===== config.mk =====
export PLATFORM = ihp-sg13g2
export DESIGN_NAME = median_bitserial_flat
export DESIGN_NICKNAME = d
export VERILOG_FILES = /design/src/rtl/median_bitserial_if.sv /design/src/rtl/median_bitserial.sv /design/src/flat_wrapper.sv
export SDC_FILE = /design/constraint.sdc
export NUM_CORES = 1
export LEC_CHECK = 0
export BUFFER_PORTS_ARGS = -buffer_cell sg13g2_buf_2
export CAP_MARGIN = 10
export CORE_MARGIN = 20
export CORE_UTILIZATION = 58
export CTS_BUF_LIST = sg13g2_buf_8
export DETAILED_ROUTE_END_ITERATION = 10
export GPL_TIMING_DRIVEN = 0
export PLACE_DENSITY = 0.91
export SETUP_SLACK_MARGIN = 0.02
export SLEW_MARGIN = 10
export SYNTH_ARGS = -nofsm -noshare
export SYNTH_HDL_FRONTEND = slang
export SYNTH_SLANG_ARGS = --single-unit

===== constraint.sdc =====
create_clock -name clk -period 2.23 [get_ports clk]
set_input_delay 0.446 -clock clk [delete_from_list [all_inputs] [get_ports clk]]
set_output_delay 0.446 -clock clk [all_outputs]
set_load 0.01 [all_outputs]

===== src/rtl/median_bitserial_if.sv =====
// Sample-in / result-out stream bundle for median_bitserial.
// The design sits on the slave side; the sample source and result sink sit on the master side.
interface median_bitserial_if #(
  parameter int WIDTH = 16
);
  logic             mode;
  logic             in_valid;
  logic             in_ready;
  logic [WIDTH-1:0] in_data;
  logic             out_valid;
  logic             out_ready;
  logic [WIDTH-1:0] out_data;

  modport slave (
    input  mode,
    input  in_valid,
    output in_ready,
    input  in_data,
    output out_valid,
    input  out_ready,
    output out_data
  );

  modport master (
    output mode,
    output in_valid,
    input  in_ready,
    output in_data,
    input  out_valid,
    output out_ready,
    input  out_data
  );
endinterface


===== src/rtl/median_bitserial.sv =====
// Block median (or legacy bitwise majority) of N unsigned samples.
// Samples are buffered during LOAD. SEARCH then resolves the median one bit per
// cycle, MSB first, by narrowing a candidate mask while tracking the rank still
// wanted inside it. In majority mode SEARCH takes a single cycle. DONE presents
// the result one cycle after entry and holds it until it is accepted.
module median_bitserial #(
  parameter int WIDTH = 16,
  parameter int N     = 9
) (
  input  logic                 clk,
  input  logic                 rst,
  median_bitserial_if.slave    bus
);

  localparam int CW = $clog2(N + 1);
  localparam int BW = $clog2(WIDTH);

  if ((N % 2) != 1 || N < 3 || N > 15) begin : g_bad_n
    $error("median_bitserial: N must be odd and within 3..15");
  end
  if (WIDTH < 2 || WIDTH > 32) begin : g_bad_width
    $error("median_bitserial: WIDTH must be within 2..32");
  end

  typedef enum logic [1:0] {
    LOAD   = 2'd0,
    SEARCH = 2'd1,
    DONE   = 2'd2
  } state_t;

  // Number of set bits in an N-wide vector; never exceeds N, so CW bits suffice.
  function automatic logic [CW-1:0] popcount(input logic [N-1:0] v);
    logic [CW-1:0] acc;
    acc = {CW{1'b0}};
    for (int i = 0; i < N; i++) begin
      acc = acc + CW'(v[i]);
    end
    return acc;
  endfunction

  state_t           state_q, state_d;
  logic [CW-1:0]    count_q, count_d;
  logic             mode_q, mode_d;
  logic [N-1:0]     cand_q, cand_d;
  logic [CW-1:0]    rank_q, rank_d;
  logic [BW-1:0]    bit_q, bit_d;
  logic [WIDTH-1:0] result_q, result_d;
  logic             out_valid_q, out_valid_d;
  logic [WIDTH-1:0] out_data_q, out_data_d;
  logic [WIDTH-1:0] buf_q [N];

  logic             in_xfer_s;
  logic [N-1:0]     colbit_s;
  logic [CW-1:0]    ones_s;
  logic [WIDTH-1:0] maj_s;

  assign bus.in_ready  = (state_q == LOAD);
  assign bus.out_valid = out_valid_q;
  assign bus.out_data  = out_data_q;
  assign in_xfer_s     = bus.in_valid && (state_q == LOAD);

  // Column of bit b across all buffered samples, and the ones still in the candidate set.
  always_comb begin
    colbit_s = {N{1'b0}};
    for (int i = 0; i < N; i++) begin
      colbit_s[i] = buf_q[i][bit_q];
    end
    ones_s = popcount(cand_q & colbit_s);
  end

  // Legacy bitwise majority over the whole block, one column per result bit.
  always_comb begin
    logic [N-1:0] col;
    maj_s = {WIDTH{1'b0}};
    for (int b = 0; b < WIDTH; b++) begin
      col = {N{1'b0}};
      for (int i = 0; i < N; i++) begin
        col[i] = buf_q[i][b];
      end
      maj_s[b] = (popcount(col) >= CW'((N + 1) / 2));
    end
  end

  // Next-state and datapath updates for the LOAD / SEARCH / DONE sequence.
  always_comb begin
    state_d     = state_q;
    count_d     = count_q;
    mode_d      = mode_q;
    cand_d      = cand_q;
    rank_d      = rank_q;
    bit_d       = bit_q;
    result_d    = result_q;
    out_valid_d = out_valid_q;
    out_data_d  = out_data_q;
    case (state_q)
      LOAD: begin
        if (in_xfer_s) begin
          if (count_q == {CW{1'b0}}) begin
            mode_d = bus.mode;
          end else begin
            mode_d = mode_q;
          end
          if (count_q == CW'(N - 1)) begin
            count_d  = {CW{1'b0}};
            state_d  = SEARCH;
            cand_d   = {N{1'b1}};
            rank_d   = CW'((N + 1) / 2);
            bit_d    = BW'(WIDTH - 1);
            result_d = {WIDTH{1'b0}};
          end else begin
            count_d = count_q + {{(CW-1){1'b0}}, 1'b1};
          end
        end else begin
          count_d = count_q;
        end
      end
      SEARCH: begin
        if (mode_q) begin
          result_d = maj_s;
          state_d  = DONE;
        end else begin
          // Enough candidates have a 1 here to contain the wanted rank: median bit is 1.
          if (ones_s >= rank_q) begin
            result_d[bit_q] = 1'b1;
            cand_d          = cand_q & colbit_s;
          end else begin
            result_d[bit_q] = 1'b0;
            rank_d          = rank_q - ones_s;
            cand_d          = cand_q & ~colbit_s;
          end
          if (bit_q == {BW{1'b0}}) begin
            state_d = DONE;
          end else begin
            bit_d = bit_q - {{(BW-1){1'b0}}, 1'b1};
          end
        end
      end
      DONE: begin
        if (!out_valid_q) begin
          out_valid_d = 1'b1;
          out_data_d  = result_q;
        end else if (bus.out_ready) begin
          out_valid_d = 1'b0;
          state_d     = LOAD;
        end else begin
          out_valid_d = 1'b1;
        end
      end
      default: begin
        state_d     = LOAD;
        count_d     = {CW{1'b0}};
        out_valid_d = 1'b0;
      end
    endcase
  end

  // Control and result registers; reset discards any partial block or search.
  always_ff @(posedge clk) begin
    if (rst) begin
      state_q     <= LOAD;
      count_q     <= {CW{1'b0}};
      mode_q      <= 1'b0;
      cand_q      <= {N{1'b0}};
      rank_q      <= {CW{1'b0}};
      bit_q       <= {BW{1'b0}};
      result_q    <= {WIDTH{1'b0}};
      out_valid_q <= 1'b0;
      out_data_q  <= {WIDTH{1'b0}};
    end else begin
      state_q     <= state_d;
      count_q     <= count_d;
      mode_q      <= mode_d;
      cand_q      <= cand_d;
      rank_q      <= rank_d;
      bit_q       <= bit_d;
      result_q    <= result_d;
      out_valid_q <= out_valid_d;
      out_data_q  <= out_data_d;
    end
  end

  // Sample buffer: each accepted sample lands in the slot given by the load count.
  always_ff @(posedge clk) begin
    if (rst) begin
      for (int i = 0; i < N; i++) begin
        buf_q[i] <= {WIDTH{1'b0}};
      end
    end else begin
      for (int i = 0; i < N; i++) begin
        if (in_xfer_s && (count_q == CW'(i))) begin
          buf_q[i] <= bus.in_data;
        end else begin
          buf_q[i] <= buf_q[i];
        end
      end
    end
  end

endmodule


===== src/flat_wrapper.sv =====
// flat-port wrapper written by rule: the top's interface ports become plain ports
module median_bitserial_flat 
#(
  parameter int WIDTH = 16,
  parameter int N     = 9
)
  (clk, rst, bus_mode, bus_in_valid, bus_in_ready, bus_in_data, bus_out_valid, bus_out_ready, bus_out_data);
  median_bitserial_if #(.WIDTH(WIDTH)) bus_i ();
  input  logic clk;
  input  logic rst;
  input wire logic [$bits(bus_i.mode)-1:0] bus_mode;
  input wire logic [$bits(bus_i.in_valid)-1:0] bus_in_valid;
  output wire logic [$bits(bus_i.in_ready)-1:0] bus_in_ready;
  input wire logic [$bits(bus_i.in_data)-1:0] bus_in_data;
  output wire logic [$bits(bus_i.out_valid)-1:0] bus_out_valid;
  input wire logic [$bits(bus_i.out_ready)-1:0] bus_out_ready;
  output wire logic [$bits(bus_i.out_data)-1:0] bus_out_data;
  assign bus_i.mode = bus_mode;
  assign bus_i.in_valid = bus_in_valid;
  assign bus_in_ready = bus_i.in_ready;
  assign bus_i.in_data = bus_in_data;
  assign bus_out_valid = bus_i.out_valid;
  assign bus_i.out_ready = bus_out_ready;
  assign bus_out_data = bus_i.out_data;
  median_bitserial #(.WIDTH(WIDTH), .N(N)) u_core (.clk(clk), .rst(rst), .bus(bus_i));
endmodule

==> reports/qor.csv, run 1 <==
stage,metric,value,unit
synth,synth.avg_cell_area,13.9,um^2
die,nWellTaps,0,
timing,worst_slew_pin_slew,0.395,ns
pwr,switching_share,0.179,
finish,syn_to_final_growth,17.8,%
outcome,violations,setup timing,
timing,fin_ws,-1.01,ns
worst_setup_path,rr_startpoint,u_core.bit_q[1]$_SDFFE_PP0P_,
drt,metal3_length,31300,um
placed_design,hpwl,60500,um
timing,fmax,309,MHz
die,rows,56,
drt,via_per_inst,7.04,
drt,routed_wl,81800,um
pwr,combinationalPowerShare,0.061,
worst_setup_path,critPathKind,reg -> reg,
timing,fin_tns_setup,-26.80,ns
drt,initialDrtViolationCount,1846,
placed_design,placed_cells,2291,
synth,synth_area,26900,um^2
synth,ys_ff_latch,201,
drt,highest_layer,Metal5,
clock_tree,clock_sinks,201,
worst_setup_path,reg2reg_to,u_core.cand_q[1]$_SDFFE_PP0P_,
drt,wl_metal4,15000,um
pwr,power_per_cell_area,236,nW/um^2
pwr,p_clk_frac,0.280,
worst_setup_path,critPathArrivalTime,3.37,ns
clock_tree,clockRootBuffer,buf_8,
placed_design,place_ws,-2.00,ns
worst_setup_path,rrSetupSlack,-1.01,ns
finish,fillers,2093,
die,die_area,65300,um^2
synth,yosysSeqAreaShare,0.366,
clock_tree,clkLatencyLatePin,0.28,ns
worst_hold_path,hold_class,reg -> reg,
drt,wl_per_cell,33.9,um
clock_tree,cts_inserted_buffers,31,
finish,drive_gt1_frac,0.0793,
synth,synth_cells,1932,
clock_tree,cts_buffer_depth,3,
worst_hold_path,hold_depth,2,
worst_setup_path,cp-end-kind,flip-flop,
global_routing,grtUsageTotal,0.158,
global_routing,grt_pass1_wl,117000,um
placed_design,gp_congestion,0.557,
drt,dr.pass1.iters,6,
pwr,power,7.49,mW
worst_setup_path,worstPathMaxFanout,8,
timing,hold_viol_final,0,
drt,drc,0,
synth,ys_warn_count,1,
timing,slew_viol_final,0,
finish,final_nets,2428,
worst_setup_path,cp_data_required_time,2.36,ns
die,initial_utilization,0.592,
timing,clock_skew,0.00747,ns
worst_hold_path,hp-start,u_core.bus.out_data[8]$_SDFFE_PP0P_,
global_routing,grt_pass1_vias,15000,
outcome,status,"finished, violations left",
worst_hold_path,min_to,u_core.bus.out_data[8]$_SDFFE_PP0P_,
die,die_h,256,um
finish,num_antenna_cells,0,
placed_design,io_buffers,21,
clock_tree,cts_tree,done,
pwr,power.switching,1.34,mW
drt,wl_metal2,34400,um
die,io_pins,39,
timing,drv_fanout,0,
die,die_x,256,um
pwr,p_int,6.15,mW
pwr,seq_power_share,0.659,
drt,vias,17000,
global_routing,grt.overflow.total,0,
run,max_cap_viol_count,0,
clock_tree,path_clk_slew,0.04,ns
global_routing,grt_max_degree,9,
timing,setup_viol,29,
finish,design_area,31700,um^2
pwr,ir_drop,9250,uV
die,core_area,45500,um^2
finish,final_cells,2409,
worst_setup_path,crit_path_start_kind,flip-flop,
timing,grt_setup_unrepaired,true,
synth,synthDistinctLibCells,37,
global_routing,antenna_found_initial,0,
drt,antenna_left,0,
timing,timing.final.crit_share,1.45,
worst_setup_path,reg2regPathDepth,24,
pwr,leakagePower,1060,nW
timing,post-route-min-period,3.24,ns
timing,max_slew_margin,0.843,
placed_design,placed_area,29600,um^2
clock_tree,h-tree-depth,2,
## what timing repair did
item                                    in CTS  in global routing
endpoints found under the setup margin      36                 55
setup buffers                               85                 22
hold buffers                                 0                  0
gates resized for setup                     60                 39
pin swaps                                   29                 35
hold endpoints to repair                     0                  0
## flip-flops by register name (all words and copies together) (netlist names)
signal                flops
u_core.buf_q            144
u_core.bus.out_data      16
u_core.result_q          16
u_core.cand_q             9
u_core.bit_q              4
u_core.count_q            4
u_core.rank_q             4
u_core.state_q            2
u_core.bus.out_valid      1
u_core.mode_q             1
## worst max-delay path: stages, from the launching register on
cell	delay [ns]
dfrbpq_2	0.19
buf_8	0.08
buf_16	0.07
buf_16	0.08
buf_2	0.09
mux4_1	0.22
mux2_1	0.15
a22oi_1	0.14
buf_4	0.15
xor2_1	0.19
nor3_2	0.10
o21ai_1	0.16
nand3_1	0.12
buf_4	0.10
a221oi_1	0.17
nor4_2	0.10
a21o_2	0.15
o21ai_1	0.17
nor2_2	0.08
buf_8	0.09
buf_16	0.07
buf_16	0.08
buf_1	0.07
xnor2_1	0.10
a221oi_1	0.14
## cells by family after synthesis
family,after synthesis,share of synthesized area
flip-flops,201,0.366
XOR/XNOR,99,0.0533
buffers and inverters,293,0.0948
AO/OA/AOI/OAI,515,0.187
multiplexers,54,0.0645
other,1,0.000269
AND/OR/NAND/NOR,769,0.234
## per-stage QoR
step	util	hold slack [ns]
floorplan	-	0.271
global placement	0.628	0.286
detailed placement	0.650	0.292
CTS	0.691	0.302
global route	0.697	0.321
finish	0.697	0.306
## metal layers
| layer | track usage | vias up |
|---|---|---|
| Metal1 | - | 7449 |
| Metal2 | 0.388 | 7605 |
| Metal3 | 0.217 | 1790 |
| Metal4 | 0.0472 | 127 |
| Metal5 | 0.00349 | - |
## worst max path at each step
stage	start	endpoint	slack (ns)	depth (start not counted)
finish	u_core.bit_q[1]$_SDFFE_PP0P_	u_core.cand_q[1]$_SDFFE_PP0P_	-1.01	24
global route	u_core.bit_q[0]$_SDFFE_PP0P_	u_core.cand_q[7]$_SDFFE_PP0P_	-1.13	26
CTS	u_core.bit_q[1]$_SDFFE_PP0P_	u_core.cand_q[4]$_SDFFE_PP0P_	-0.79	24
detailed placement	u_core.bit_q[1]$_SDFFE_PP0P_	u_core.cand_q[4]$_SDFFE_PP0P_	-2.00	24
global placement	u_core.bit_q[1]$_SDFFE_PP0P_	u_core.cand_q[4]$_SDFFE_PP0P_	-0.62	21
floorplan	u_core.bit_q[1]$_SDFFE_PP0P_	u_core.cand_q[4]$_SDFFE_PP0P_	-0.20	21
## power groups by stage
stage / combinational (mW) / clock, mW / sequential, mW
finish: 0.461 / 2.10 / 4.93
global route: 0.491 / 2.18 / 4.93
CTS: 0.426 / 2.04 / 4.93
detailed placement: 0.423 / 0 / 4.99
global placement: 0.372 / 0 / 4.98
floorplan: 0.272 / 0 / 4.98
## layout make-up
cell class                 count  area [um^2]  area share
multi-input combinational   1437        14600       0.461
sequential                   201         9850       0.310
buffer                       258         2400      0.0756
timing repair buffer         244         2400      0.0755
tie                          201         1460      0.0460
clock buffer                  33          778      0.0245
inverter                      33          185     0.00583
clock inverter                 2         23.6    0.000743
## placed cells by master (no fill, tap or decap), types with 20 or more instances in the layout
cell and count:
nand2_1 424, buf_1 384, a21oi_1 242, tiehi 201
dfrbpq_1 198, o21ai_1 163, xnor2_1 85, nor2_1 79
buf_2 65, buf_8 50, a21o_1 40, nand2b_1 39
mux4_1 38, nor3_1 37, inv_1 33, or2_1 32
nor2b_1 32, a221oi_1 30, and2_1 28, a22oi_1 25
nand3_1 22, and3_1 21, buf_4 20
## Yosys cell counts, drive strengths merged
cell	instances	area, um^2
nand3	22	200
and3	22	279
nand4	10	109
nand3b	2	25.4
and2	29	263
a221oi	30	435
dfrbpq	201	9850
xnor2	85	1230
nor4	6	87.1
nand2b	39	354
and4	16	232
a21o	41	523
tiehi	1	7.26
nand2	428	3120
mux4	38	1450
nor3	41	379
inv	33	180
or3	4	50.8
xor2	14	203
or2	32	290
a21oi	256	2340
mux2	16	290
nor2b	32	290
o21ai	163	1480
nor2	86	631
buf	260	2370
a22oi	25	271
Note: power is estimated with default switching activity, not from simulation.
==> run 2, diff against run 1 <==
==> constraint.sdc (replaced) <==
create_clock -name clk -period 2.9 [get_ports clk]
set_input_delay 0.58 -clock clk [delete_from_list [all_inputs] [get_ports clk]]
set_output_delay 0.58 -clock clk [all_outputs]
set_load 0.01 [all_outputs]
==> reports/qor.csv, run 2 (same netlist as run 1, synthesis figures left out) <==
stage,metric,value,unit
drt,routed_wl,82600,um
pwr,power_per_cell_area,181,nW/um^2
timing,timing.final.crit_share,1.13,
finish,drive_gt1_frac,0.0743,
global_routing,use_metal4,0.0612,
pwr,combinationalPowerShare,0.062,
drt,via_per_inst,7.08,
clock_tree,cts_tree,done,
finish,fillers,2064,
clock_tree,cts_hold_buffers,0,
global_routing,antenna_found_initial,0,
pwr,power,5.76,mW
timing,slew_viol_final,0,
run,max_cap_viol_count,0,
worst_hold_path,hold_class,reg -> reg,
global_routing,grt_pass1_wl,120000,um
global_routing,grt_util_metal2,0.391,
global_routing,grt_pass1_vias,15400,
pwr,seq_power_share,0.658,
worst_setup_path,crit_start,u_core.bit_q[0]$_SDFFE_PP0P_,
die,io_pins,39,
outcome,status,"finished, violations left",
die,die_area,65300,um^2
timing,worst_slew_pin_slew,0.436,ns
worst_setup_path,cp-end-kind,flip-flop,
timing,grt_setup_unrepaired,true,
drt,antenna_left,0,
finish,layout_commonest_cell,nand2_1,
finish,final_nets,2455,
clock_tree,cts_buffer_depth,3,
placed_design,hpwl,59300,um
global_routing,grt.metal3_usage,0.224,
timing,fmax,306,MHz
drt,initialDrtViolationCount,2319,
worst_setup_path,crit_path_start_kind,flip-flop,
placed_design,io_buffers,21,
global_routing,grtUsageTotal,0.163,
die,core_area,45500,um^2
timing,fin_ws,-0.369,ns
timing,max_slew_margin,0.826,
pwr,switching_share,0.180,
worst_setup_path,cp_data_required_time,2.98,ns
global_routing,grt.overflow.total,0,
drt,wl_per_cell,33.9,um
timing,post-route-min-period,3.27,ns
die,nWellTaps,0,
finish,largest_reg_flops,144,
clock_tree,h-tree-depth,2,
placed_design,place_ws,-1.35,ns
timing,clock_skew,0.0126,ns
pwr,ir_drop,3050,uV
timing,fin_tns_setup,-6.83,ns
timing,hold_viol_final,0,
worst_hold_path,hp-start,u_core.bus.out_data[1]$_SDFFE_PP0P_,
outcome,violations,setup timing,
worst_setup_path,rr_startpoint,u_core.bit_q[0]$_SDFFE_PP0P_,
clock_tree,clock_sinks,201,
pwr,leakagePower,1060,nW
timing,drv_fanout,0,
placed_design,gp_congestion,0.553,
finish,regMostFlops,u_core.buf_q,
worst_setup_path,critPathKind,reg -> reg,
global_routing,top_usage_layer,Metal2,
pwr,p_clk_frac,0.280,
finish,num_antenna_cells,0,
drt,vias,17200,
drt,dr.pass1.iters,6,
die,die_x,256,um
clock_tree,path_clk_slew,0.04,ns
worst_setup_path,critPathArrivalTime,3.35,ns
finish,syn_to_final_growth,18.2,%
die,initial_utilization,0.592,
pwr,p_int,4.73,mW
finish,final_cell_mix,"424 x nand2_1, 414 x buf_1, 243 x a21oi_1",
worst_setup_path,worstPathMaxFanout,8,
global_routing,grt_max_degree,9,
drt,drc,0,
worst_setup_path,rrSetupSlack,-0.37,ns
clock_tree,clkLatencyLatePin,0.28,ns
die,rows,56,
die,die_h,256,um
pwr,power.switching,1.04,mW
timing,setup_viol,29,
clock_tree,cts_inserted_buffers,31,
clock_tree,clockRootBuffer,buf_8,
## run 2: cell count changes in the layout (fill, tap and decap cells not counted), moves of 2 or more
cell	delta
buf_1	+30
nor2_1	+4
nor2_2	-4
buf_8	-3
buf_2	+2
buf_4	-2
mux2_1	-2
mux2_2	+2
## run 2: critical path: stages, from the launching register on
cell      delay [ns]
dfrbpq_2        0.20
buf_8           0.09
buf_16          0.08
buf_16          0.08
buf_16          0.08
buf_16          0.07
and2_1          0.09
a22oi_1         0.16
buf_1           0.12
a21o_1          0.16
buf_8           0.11
xnor2_1         0.10
buf_1           0.10
a21oi_2         0.05
o21ai_1         0.13
nand3_1         0.11
buf_2           0.12
buf_1           0.08
nor3_2          0.10
nor4_2          0.07
a21o_2          0.14
o21ai_1         0.16
nor2_2          0.07
buf_8           0.09
buf_16          0.07
buf_16          0.07
xnor2_1         0.08
a221oi_1        0.26
## run 2: path summary, 6_finish.rpt
check / endpoint / cells past startpoint
max: u_core.cand_q[7]$_SDFFE_PP0P_ / 27
min: u_core.bus.out_data[1]$_SDFFE_PP0P_ / 2
max reg2reg: u_core.cand_q[7]$_SDFFE_PP0P_ / 27
min reg2reg: u_core.bus.out_data[1]$_SDFFE_PP0P_ / 2
## run 2: through the flow
step | utilization | instance area, um^2 | hold slack (ns) | instances
2_1_floorplan | - | 28400 | 0.271 | 2132
3_3_place_gp | 0.628 | 28600 | 0.283 | 2153
3_5_place_dp | 0.650 | 29600 | 0.284 | 2291
4_1_cts | 0.695 | 31600 | 0.294 | 2428
5_1_grt | 0.700 | 31800 | 0.319 | 2436
6_report | 0.700 | 31800 | 0.303 | 2436
## run 2: power groups by stage
stage / sequential [mW] / combinational (mW) / clock (mW)
after floorplan: 3.83 / 0.209 / 0
after global placement: 3.83 / 0.287 / 0
after detailed placement: 3.83 / 0.326 / 0
after CTS: 3.79 / 0.327 / 1.58
after global routing: 3.79 / 0.380 / 1.68
final: 3.79 / 0.356 / 1.61
## run 2: final cells by class
class	count	area, um^2	area share
timing repair buffer	270	2480	0.0780
multi-input combinational	1437	14600	0.459
inverter	33	180	0.00564
tie	201	1460	0.0458
sequential	201	9850	0.309
clock buffer	33	778	0.0244
buffer	259	2450	0.0768
clock inverter	2	23.6	0.000741
## run 2: what timing repair did
action,CTS,global route
setup buffers,105,22
pin swaps,34,34
setup endpoints to repair,29,29
gates resized for setup,63,26
hold endpoints to repair,0,0
## run 2: per-layer routing
metal / share of wire / routed length (um) / vias to the layer above
Metal3: 0.38 / 31800 / 1910
Metal2: 0.40 / 33200 / 7695
Metal4: 0.20 / 16800 / 135
Metal1: - / - / 7495
Metal5: 0.011 / 896 / -
==> run 3, diff against run 2 <==
--- a/config.mk
+++ b/config.mk
@@ -8,11 +8,11 @@
 export BUFFER_PORTS_ARGS = -buffer_cell sg13g2_buf_2
 export CAP_MARGIN = 10
 export CORE_MARGIN = 20
-export CORE_UTILIZATION = 58
+export CORE_UTILIZATION = 59
 export CTS_BUF_LIST = sg13g2_buf_8
 export DETAILED_ROUTE_END_ITERATION = 10
 export GPL_TIMING_DRIVEN = 0
-export PLACE_DENSITY = 0.91
+export PLACE_DENSITY = 0.89
 export SETUP_SLACK_MARGIN = 0.02
 export SLEW_MARGIN = 10
 export SYNTH_ARGS = -nofsm -noshare
==> constraint.sdc (replaced) <==
create_clock -name clk -period 4.1 [get_ports clk]
set_input_delay 0.82 -clock clk [delete_from_list [all_inputs] [get_ports clk]]
set_output_delay 0.82 -clock clk [all_outputs]
set_load 0.01 [all_outputs]
==> reports/qor.csv, run 3 (same netlist as run 1, synthesis figures left out) <==
stage,metric,value,unit
clock_tree,cts_buffer_depth,3,
timing,drv_fanout,0,
clock_tree,path_clk_slew,0.04,ns
worst_setup_path,crit_path_start_kind,flip-flop,
die,io_pins,39,
timing,fmax,258,MHz
clock_tree,cts_hold_buffers,0,
die,core_area,44300,um^2
finish,num_antenna_cells,0,
worst_hold_path,hp-start,u_core.result_q[6]$_SDFFE_PP0P_,
clock_tree,clockRootBuffer,buf_8,
worst_hold_path,hold_class,reg -> reg,
global_routing,antenna_found_initial,0,
finish,final_nets,2346,
finish,final_cells,2327,
finish,final_cell_mix,"425 x nand2_1, 334 x buf_1, 253 x a21oi_1",
clock_tree,clkLatencyLatePin,0.29,ns
worst_setup_path,crit_start,u_core.bit_q[1]$_SDFFE_PP0P_,
worst_setup_path,cp-end-kind,flip-flop,
timing,max_slew_margin,0.836,
timing,fin_tns_setup,0,ns
finish,fillers,2167,
drt,drc,0,
drt,initialDrtViolationCount,1596,
timing,grt_setup_unrepaired,false,
finish,seq_area,9850,um^2
timing,fin_ws,0.229,ns
run,max_cap_viol_count,0,
finish,layout_commonest_cell,nand2_1,
drt,vias,15700,
die,nWellTaps,0,
timing,post-route-min-period,3.87,ns
drt,wl_per_cell,32.0,um
global_routing,grtUsageTotal,0.148,
timing,timing.final.crit_share,0.944,
timing,slew_viol_final,0,
clock_tree,cts_tree,done,
timing,worst_slew_pin_slew,0.412,ns
finish,post-route-util,0.686,
pwr,ir_drop,3630,uV
worst_setup_path,rr_startpoint,u_core.bit_q[1]$_SDFFE_PP0P_,
global_routing,grt_max_degree,9,
drt,routed_wl,74400,um
finish,drive_gt1_frac,0.0567,
pwr,power_per_cell_area,134,nW/um^2
clock_tree,h-tree-depth,2,
worst_setup_path,worstPathMaxFanout,8,
placed_design,gp_congestion,0.554,
outcome,status,"finished, final reports clean",
clock_tree,cts_inserted_buffers,31,
pwr,power,4.07,mW
timing,clock_skew,0.0137,ns
die,initial_utilization,0.608,
die,die_h,254,um
drt,antenna_left,0,
placed_design,placed_cells,2291,
worst_setup_path,critPathArrivalTime,3.99,ns
global_routing,grt.overflow.total,0,
die,die_x,254,um
finish,largest_reg_flops,144,
placed_design,hpwl,60600,um
clock_tree,clock_sinks,201,
finish,regMostFlops,u_core.buf_q,
finish,syn_to_final_growth,12.8,%
drt,via_per_inst,6.74,
worst_setup_path,critPathKind,reg -> reg,
worst_setup_path,cp_data_required_time,4.22,ns
drt,dr.pass1.iters,7,
global_routing,grt_pass1_wl,109000,um
timing,hold_viol_final,0,
placed_design,place_ws,-0.188,ns
pwr,leakagePower,1020,nW
placed_design,io_buffers,21,
die,rows,55,
finish,multi_input_area,14500,um^2
global_routing,grt_pass1_vias,14200,
die,die_area,64400,um^2
timing,setup_viol,0,
==> run 3: cell type report <==
type | count | area share
Multi-Input combinational cell | 1437 | 0.478
Sequential cell | 201 | 0.324
Buffer | 260 | 0.0781
Tie cell | 201 | 0.0480
Timing Repair Buffer | 160 | 0.0397
Clock buffer | 33 | 0.0256
Inverter | 33 | 0.00591
Clock inverter | 2 | 0.000776
==> run 3: what timing repair did <==
action / 4_1_cts / 5_1_grt
gates cloned: 0 / 0
pin swaps: 0 / 1
endpoints found under the setup margin: 24 / 24
setup buffers: 0 / 1
gates resized for setup: 3 / 1
==> run 3: critical path: stages (launching register included) <==
cell,delay (ns)
dfrbpq_1,0.19
buf_8,0.11
buf_16,0.08
buf_2,0.24
buf_16,0.15
buf_2,0.22
mux4_1,0.29
mux2_1,0.15
a22oi_1,0.20
buf_4,0.16
buf_1,0.14
inv_1,0.07
mux2_1,0.13
a221oi_1,0.17
nor2_1,0.06
nor3_1,0.16
xnor2_1,0.14
o21ai_1,0.12
a22oi_1,0.14
nor2_2,0.10
buf_8,0.09
buf_16,0.07
buf_1,0.22
xnor2_1,0.12
a221oi_1,0.16
==> run 3: metal layers <==
| metal | routed length, um | up-vias | global-route usage |
|---|---|---|---|
| Metal1 | - | 7283 | - |
| Metal2 | 31900 | 7020 | 0.356 |
| Metal3 | 30000 | 1315 | 0.213 |
| Metal4 | 11500 | 58 | 0.0391 |
| Metal5 | 902 | - | 0.00528 |
==> run 3: through the flow <==
stage / instance area (um^2) / hold slack [ns]
after detailed placement: 29600 / 0.286
after floorplan: 28400 / 0.271
after global placement: 28600 / 0.284
after CTS: 30400 / 0.297
final: 30400 / 0.293
after global routing: 30400 / 0.311
==> run 3: path summary, 6_finish.rpt <==
path | endpoint | slack, ns | depth (start not counted)
setup / recovery | u_core.cand_q[4]$_SDFFE_PP0P_ | 0.23 | 24
hold / removal | u_core.bus.out_data[6]$_SDFFE_PP0P_ | 0.29 | 2
setup reg to reg | u_core.cand_q[4]$_SDFFE_PP0P_ | 0.23 | 24
hold reg to reg | u_core.bus.out_data[6]$_SDFFE_PP0P_ | 0.29 | 2
==> run 3: power by group <==
part           total, mW  internal [mW]  switching, mW
registers           2.68           2.68        0.00518
clock network       1.14          0.599          0.544
logic              0.243         0.0668          0.176
